<file path="src/rtl/i8254_pkg.sv">
// Shared constants for the 8254 counter access stage.
// RW encodings, mode values, status bit positions and control-word field slices.
package i8254_pkg;

    localparam logic [1:0] RW_LATCH = 2'b00;
    localparam logic [1:0] RW_LSB   = 2'b01;
    localparam logic [1:0] RW_MSB   = 2'b10;
    localparam logic [1:0] RW_BOTH  = 2'b11;

    localparam logic [2:0] MODE_0 = 3'd0;
    localparam logic [2:0] MODE_1 = 3'd1;
    localparam logic [2:0] MODE_2 = 3'd2;
    localparam logic [2:0] MODE_3 = 3'd3;
    localparam logic [2:0] MODE_4 = 3'd4;
    localparam logic [2:0] MODE_5 = 3'd5;

    // status byte layout: {out, null_count, rw[1:0], mode[2:0], bcd}
    localparam int ST_OUT  = 7;
    localparam int ST_NULL = 6;
    localparam int ST_RW   = 4;
    localparam int ST_MODE = 1;
    localparam int ST_BCD  = 0;

    // control-word fields
    localparam int CW_SC_HI   = 7;
    localparam int CW_SC_LO   = 6;
    localparam int CW_RW_HI   = 5;
    localparam int CW_RW_LO   = 4;
    localparam int CW_MODE_HI = 3;
    localparam int CW_MODE_LO = 1;
    localparam int CW_BCD     = 0;

    // read-back command fields
    localparam int RB_NCOUNT  = 5;
    localparam int RB_NSTATUS = 4;
    localparam int RB_SEL     = 1;

    function automatic logic [7:0] pick_byte(input logic [15:0] v, input logic hi);
        return hi ? v[15:8] : v[7:0];
    endfunction

endpackage

</file>
<file path="src/rtl/i8254_output_latch.sv">
// Output latch for one 8254 counter: count latch, status latch and read byte sequencer.
// Ports: clk, rst, clr (reprogram), rd_en, rw, cnt_req, sts_req, count_live, status -> dout.
module i8254_output_latch
    import i8254_pkg::*;
(
    input  logic        clk,
    input  logic        rst,
    input  logic        clr,
    input  logic        rd_en,
    input  logic [1:0]  rw,
    input  logic        cnt_req,
    input  logic        sts_req,
    input  logic [15:0] count_live,
    input  logic [7:0]  status,
    output logic [7:0]  dout
);

    logic [15:0] cnt_q;
    logic        cnt_full;
    logic [7:0]  sts_q;
    logic        sts_full;
    logic        rd_ff;

    logic [15:0] src;
    logic        hi;
    logic        last;

    always_comb begin
        src  = cnt_full ? cnt_q : count_live;
        hi   = (rw == RW_MSB) || ((rw == RW_BOTH) && rd_ff);
        last = (rw != RW_BOTH) || rd_ff;
    end

    // capture tests pre-edge emptiness, so a read that frees the latch
    // in the same cycle does not also let a new capture in
    always_ff @(posedge clk or posedge rst) begin
        if (rst) begin
            cnt_q    <= '0;
            cnt_full <= 1'b0;
            sts_q    <= '0;
            sts_full <= 1'b0;
            rd_ff    <= 1'b0;
            dout     <= '0;
        end else begin
            if (rd_en) begin
                if (sts_full) begin
                    dout     <= sts_q;
                    sts_full <= 1'b0;
                end else begin
                    dout <= pick_byte(src, hi);
                    if (rw == RW_BOTH) rd_ff <= ~rd_ff;
                    if (last) cnt_full <= 1'b0;
                end
            end
            if (cnt_req && !cnt_full) begin
                cnt_q    <= count_live;
                cnt_full <= 1'b1;
            end
            if (sts_req && !sts_full) begin
                sts_q    <= status;
                sts_full <= 1'b1;
            end
            if (clr) begin
                cnt_full <= 1'b0;
                sts_full <= 1'b0;
                rd_ff    <= 1'b0;
            end
        end
    end

endmodule

</file>
<file path="src/rtl/i8254_count_access.sv">
// CPU access stage of one 8254 counter: control word decode, count byte assembly, load strobe.
// Ports: clk, rst, wr_en, ctrl_en, rd_en, din, count_live, out_pin, count_ack ->
//   msb, lsb, load, mode, bcd, dout. Define I8254_READBACK_EN for the read-back command.
module i8254_count_access
    import i8254_pkg::*;
#(
    parameter logic [2:0] RST_MODE = 3'd0,
    parameter logic [1:0] RST_RW   = 2'b11
) (
    input  logic        clk,
    input  logic        rst,
    input  logic        wr_en,
    input  logic        ctrl_en,
    input  logic        rd_en,
    input  logic [7:0]  din,
    input  logic [15:0] count_live,
    input  logic        out_pin,
    input  logic        count_ack,
    output logic [7:0]  msb,
    output logic [7:0]  lsb,
    output logic        load,
    output logic [2:0]  mode,
    output logic        bcd,
    output logic [7:0]  dout
);

    logic [1:0] rw;
    logic       wr_ff;
    logic       null_count;

    logic [1:0] cw_rw;
    logic       is_rb;
    logic       prog;
    logic       wr_go;
    logic       cnt_req;
    logic       sts_req;
    logic [7:0] status;

    always_comb begin
        cw_rw  = din[CW_RW_HI:CW_RW_LO];
        is_rb  = (din[CW_SC_HI:CW_SC_LO] == 2'b11);
        prog   = ctrl_en && !is_rb && (cw_rw != RW_LATCH);
        wr_go  = wr_en && !ctrl_en;
        status = {out_pin, null_count, rw, mode, bcd};
`ifdef I8254_READBACK_EN
        cnt_req = ctrl_en && ((!is_rb && (cw_rw == RW_LATCH))
                  || (is_rb && din[RB_SEL] && !din[RB_NCOUNT]));
        sts_req = ctrl_en && is_rb && din[RB_SEL] && !din[RB_NSTATUS];
`else
        cnt_req = ctrl_en && !is_rb && (cw_rw == RW_LATCH);
        sts_req = 1'b0;
`endif
    end

    always_ff @(posedge clk or posedge rst) begin
        if (rst) begin
            msb        <= '0;
            lsb        <= '0;
            load       <= 1'b0;
            mode       <= RST_MODE;
            rw         <= RST_RW;
            bcd        <= 1'b0;
            wr_ff      <= 1'b0;
            null_count <= 1'b1;
        end else begin
            load <= 1'b0;
            if (prog) begin
                rw         <= cw_rw;
                mode       <= din[CW_MODE_HI:CW_MODE_LO];
                bcd        <= din[CW_BCD];
                wr_ff      <= 1'b0;
                null_count <= 1'b1;
            end else if (wr_go) begin
                null_count <= 1'b1;
                unique case (rw)
                    RW_LSB: begin
                        lsb  <= din;
                        msb  <= '0;
                        load <= 1'b1;
                    end
                    RW_MSB: begin
                        msb  <= din;
                        lsb  <= '0;
                        load <= 1'b1;
                    end
                    RW_BOTH: begin
                        if (!wr_ff) begin
                            lsb   <= din;
                            wr_ff <= 1'b1;
                        end else begin
                            msb   <= din;
                            wr_ff <= 1'b0;
                            load  <= 1'b1;
                        end
                    end
                    default: ;
                endcase
            end else if (count_ack) begin
                null_count <= 1'b0;
            end
        end
    end

    i8254_output_latch u_latch (
        .clk        (clk),
        .rst        (rst),
        .clr        (prog),
        .rd_en      (rd_en),
        .rw         (rw),
        .cnt_req    (cnt_req),
        .sts_req    (sts_req),
        .count_live (count_live),
        .status     (status),
        .dout       (dout)
    );

endmodule
</file>
<file path="config.mk">
export PLATFORM = ihp-sg13g2
export DESIGN_NAME = i8254_count_access
export DESIGN_NICKNAME = d
export VERILOG_FILES = /design/src/rtl/i8254_pkg.sv /design/src/rtl/i8254_output_latch.sv /design/src/rtl/i8254_count_access.sv
export SDC_FILE = /design/constraint.sdc
export NUM_CORES = 1
export LEC_CHECK = 0
export BUFFER_PORTS_ARGS = -buffer_cell sg13g2_buf_2
export CAP_MARGIN = 20
export CORE_MARGIN = 20
export CORE_UTILIZATION = 55
export CTS_BUF_LIST = sg13g2_buf_8
export DETAILED_ROUTE_END_ITERATION = 7
export PLACE_DENSITY = 0.82
export REMOVE_ABC_BUFFERS = 1
export SYNTH_ARGS = -nofsm -noshare
export SYNTH_HDL_FRONTEND = slang
export SYNTH_SLANG_ARGS = --single-unit
</file>
<file path="constraint.sdc">
create_clock -name clk -period 1.35 [get_ports clk]
set_input_delay 0.135 -clock clk [delete_from_list [all_inputs] [get_ports clk]]
set_output_delay 0.135 -clock clk [all_outputs]
set_load 0.02 [all_outputs]
</file>
==> impl_metrics.csv <==
group,metric,value,unit
status,status,"completed",
clock_network,htree_num_levels,3,
routing,drcViolationCount,0,
grt,first_global_vias,1570,
die,die_h,126.3,um
clock_network,cts_buffers,9,
die,n_tap_cell,0,
setup_path,critPathKind,"reg -> reg",
sta,tightest_slew,0.3734,ns
setup_path,startpoint_type,"flip-flop",
final_layout,syn_to_final_growth,19.45,%
sta,slew_headroom,85.11,%
sta,finalWorstSetupSlack,0.2293,ns
setup_path,crit_path_end_kind,"flip-flop",
routing,metal4WireLength,27,um
clock_network,cts_resized,0,
die,fp.dieW,126.3,um
worst_hold_path,min_path_cells,2,
die,core_area,0.007145,mm2
worst_hold_path,hold_path_class,"in -> reg",
final_layout,layout.nets,268,
final_layout,utilization,68.46,%
setup_path,critPathRequiredTime,1.40,ns
sta,period_share,83.02,%
die,die-area,0.01595,mm2
sta,setup_tns,0,ns
clock_network,clock_sinks,50,
sta,rsz0062_at_grt,"false",
synthesis,syn_avg_cell_area,26.08,um2
setup_path,cp_max_fo,6,
routing,routed-wl-metal3,2974,um
grt,grt_use_total,6.179,%
sta,period_minus_slack,1.121,ns
synthesis,yosysSeqAreaShare,59.81,%
routing,post_drt_wl_per_cell,29.34,um
routing,firstDrtPassIters,4,
routing,wirelength,7070,um
setup_path,crit_slowest_cell,"a21oi_1",
clock_network,clk_pin_slew,0.03,ns
setup_path,regToRegStartpoint,"rw[0]$_DFFE_PP1P_",
power,cellPowerDensity,877.1,mW/mm2
routing,dr.first_iter.drc_count,27,
sta,hold_viol,0,
grt,grt_overflow,0,
routing,ant_nets,0,
die,num_rows,22,
setup_path,cp_data_arrival_time,1.17,ns
synthesis,synth_cells,157,
placed_design,gp_congestion,0.5381,
setup_path,max_stage_delay,0.21,ns
synthesis,yosysWarnings,1,
final_layout,instances_no_fill,241,
grt,antenna_found_initial,0,
placed_design,port_buffers,57,
die,io_pins,60,
power,ir_worst_vdd,0.005232,V
placed_design,pre_cts_ws,0.09456,ns
clock_network,postCtsHoldBufs,0,
grt,grt_start_max_net_pins,9,
sta,setup_viol,0,
setup_path,r2r_cells,6,
routing,wl_metal2,4068,um
final_layout,diodes,0,
grt,grt_first_pass_wirelength,10480,um
clock_network,clk_latency,0.17,ns
sta,max_freq,892.3,MHz
placed_design,hpwlAfterDp,5743,um
final_layout,final_common_cell,"buf_2",
sta,skew,0.006524,ns
run,drv_cap,0,
worst_hold_path,holdCritStartpoint,"din[4]",
final_layout,layout-drive-gt1-share,30.71,%
final_layout,layout_common_cells,"buf_2, dfrbpq_1, mux2_1, buf_1",
sta,drv_fanout,0,
routing,vias,1414,
synthesis,ys_types,22,
die,start_util,57.31,%
clock_network,cts_tree,"done",
synthesis,ys_ff_latch,50,
setup_path,crit_start,"rw[0]$_DFFE_PP1P_",
clock_network,cts-root-buf,"buf_8",
synthesis,netlist_area,0.004095,mm2
setup_path,crit_chain,"buf_1 -> nand2_1 -> nand3_1 -> a21oi_1 -> buf_2 -> mux2_1",
clock_network,cts.path.max_buffers,2,
routing,via_per_inst,5.867,
sta,slew_viol_final,0,
placed_design,dpl.cell_count,223,
power,leakagePower,176.9,nW
==> routing by layer <==
layer	GRT usage (%)	share of wire, %	up-vias
Metal1	-	-	764
Metal2	15.87	58	640
Metal3	9.654	42	10
Metal4	0	0.38	0
Metal5	0	0	-
==> area by class of cell <==
type	count	area [um2]
timing repair buffer	77	671.3
clock buffer	9	212.3
multi-input combinational	93	1490
sequential	50	2449
clock inverter	6	32.66
fill	323	2253
inverter	6	36.29
==> registers in the layout (all words and copies together), names as in the netlist <==
register,count
u_latch.cnt_q,16
load,1
bcd,1
u_latch.rd_ff,1
lsb,8
mode,3
wr_ff,1
u_latch.dout,8
u_latch.cnt_full,1
rw,2
msb,8
==> cell families (layout without fill, tap and decap cells) <==
kind of cell              after synthesis  after routing  synth area share [%]
and+or+nand+nor                        30             30                 6.469
buffers and inverters                  14             98                 3.810
xor gates and xnor gates                2              2                0.7089
AOI/OAI and AO/OA                       9              9                 2.259
DFF                                    50             50                 59.81
muxes                                  52             52                 26.94
==> final timing paths <==
kind	to	slack [ns]
max in group asynchronous	u_latch.cnt_q[3]$_DFFE_PP0P_	0.62
min	rw[0]$_DFFE_PP1P_	0.14
max	msb[3]$_DFFE_PP0P_	0.23
max reg2reg	msb[3]$_DFFE_PP0P_	0.23
min reg2reg	lsb[6]$_DFFE_PP0P_	0.32
min in group asynchronous	msb[1]$_DFFE_PP0P_	0.32
==> cells in the mapped netlist <==
library cell  instances  area (um2)
nor2b_1               8       72.58
nor3_1                1       9.072
a21oi_2               1       14.52
mux4_1                8       304.8
inv_2                 2       14.52
inv_1                 4       21.77
nand2_1               5       36.29
nand3b_1              1       12.70
a21o_1                1       12.70
a22oi_1               1       10.85
or2_1                 1       9.072
mux2_1               44       798.3
dfrbpq_1             50        2449
and2_1               10       90.72
buf_4                 4       58.06
xnor2_1               2       29.03
buf_1                 2       14.52
buf_8                 2       47.17
nand3_1               3       27.22
o21ai_1               3       27.22
nor2_1                1       7.258
a21oi_1               3       27.22
==> power breakdown <==
group	switching [mW]	internal [mW]
clock	0.357	0.504
combinational	0.372	0.441
sequential	0.128	2.49
total	0.858	3.43
==> worst max-delay path: cells and delay by family (launching register included) <==
kind,cells,cell delay (ns)
flops,1,0.17
buf+inv,2,0.29
mux,1,0.17
compound gates,1,0.21
simple gates,2,0.15
==> stage by stage <==
stage | hold WS (ns) | power, mW | instance area [um2]
after floorplan | 0.2070 | 3.123 | 3975
after global placement | 0.3060 | 3.418 | 4623
after detailed placement | 0.3099 | 3.454 | 4623
after CTS | 0.1281 | 4.325 | 4868
after global routing | 0.1242 | 4.441 | 4892
final | 0.1407 | 4.290 | 4892
==> repair_timing <==
| item | 4_1_cts | 5_1_grt |
|---|---|---|
| setup buffers | 0 | 3 |
| setup endpoints to repair | 0 | 1 |
| hold endpoints to repair | 0 | 0 |
No activity file was read; power rests on OpenSTA's default activity.
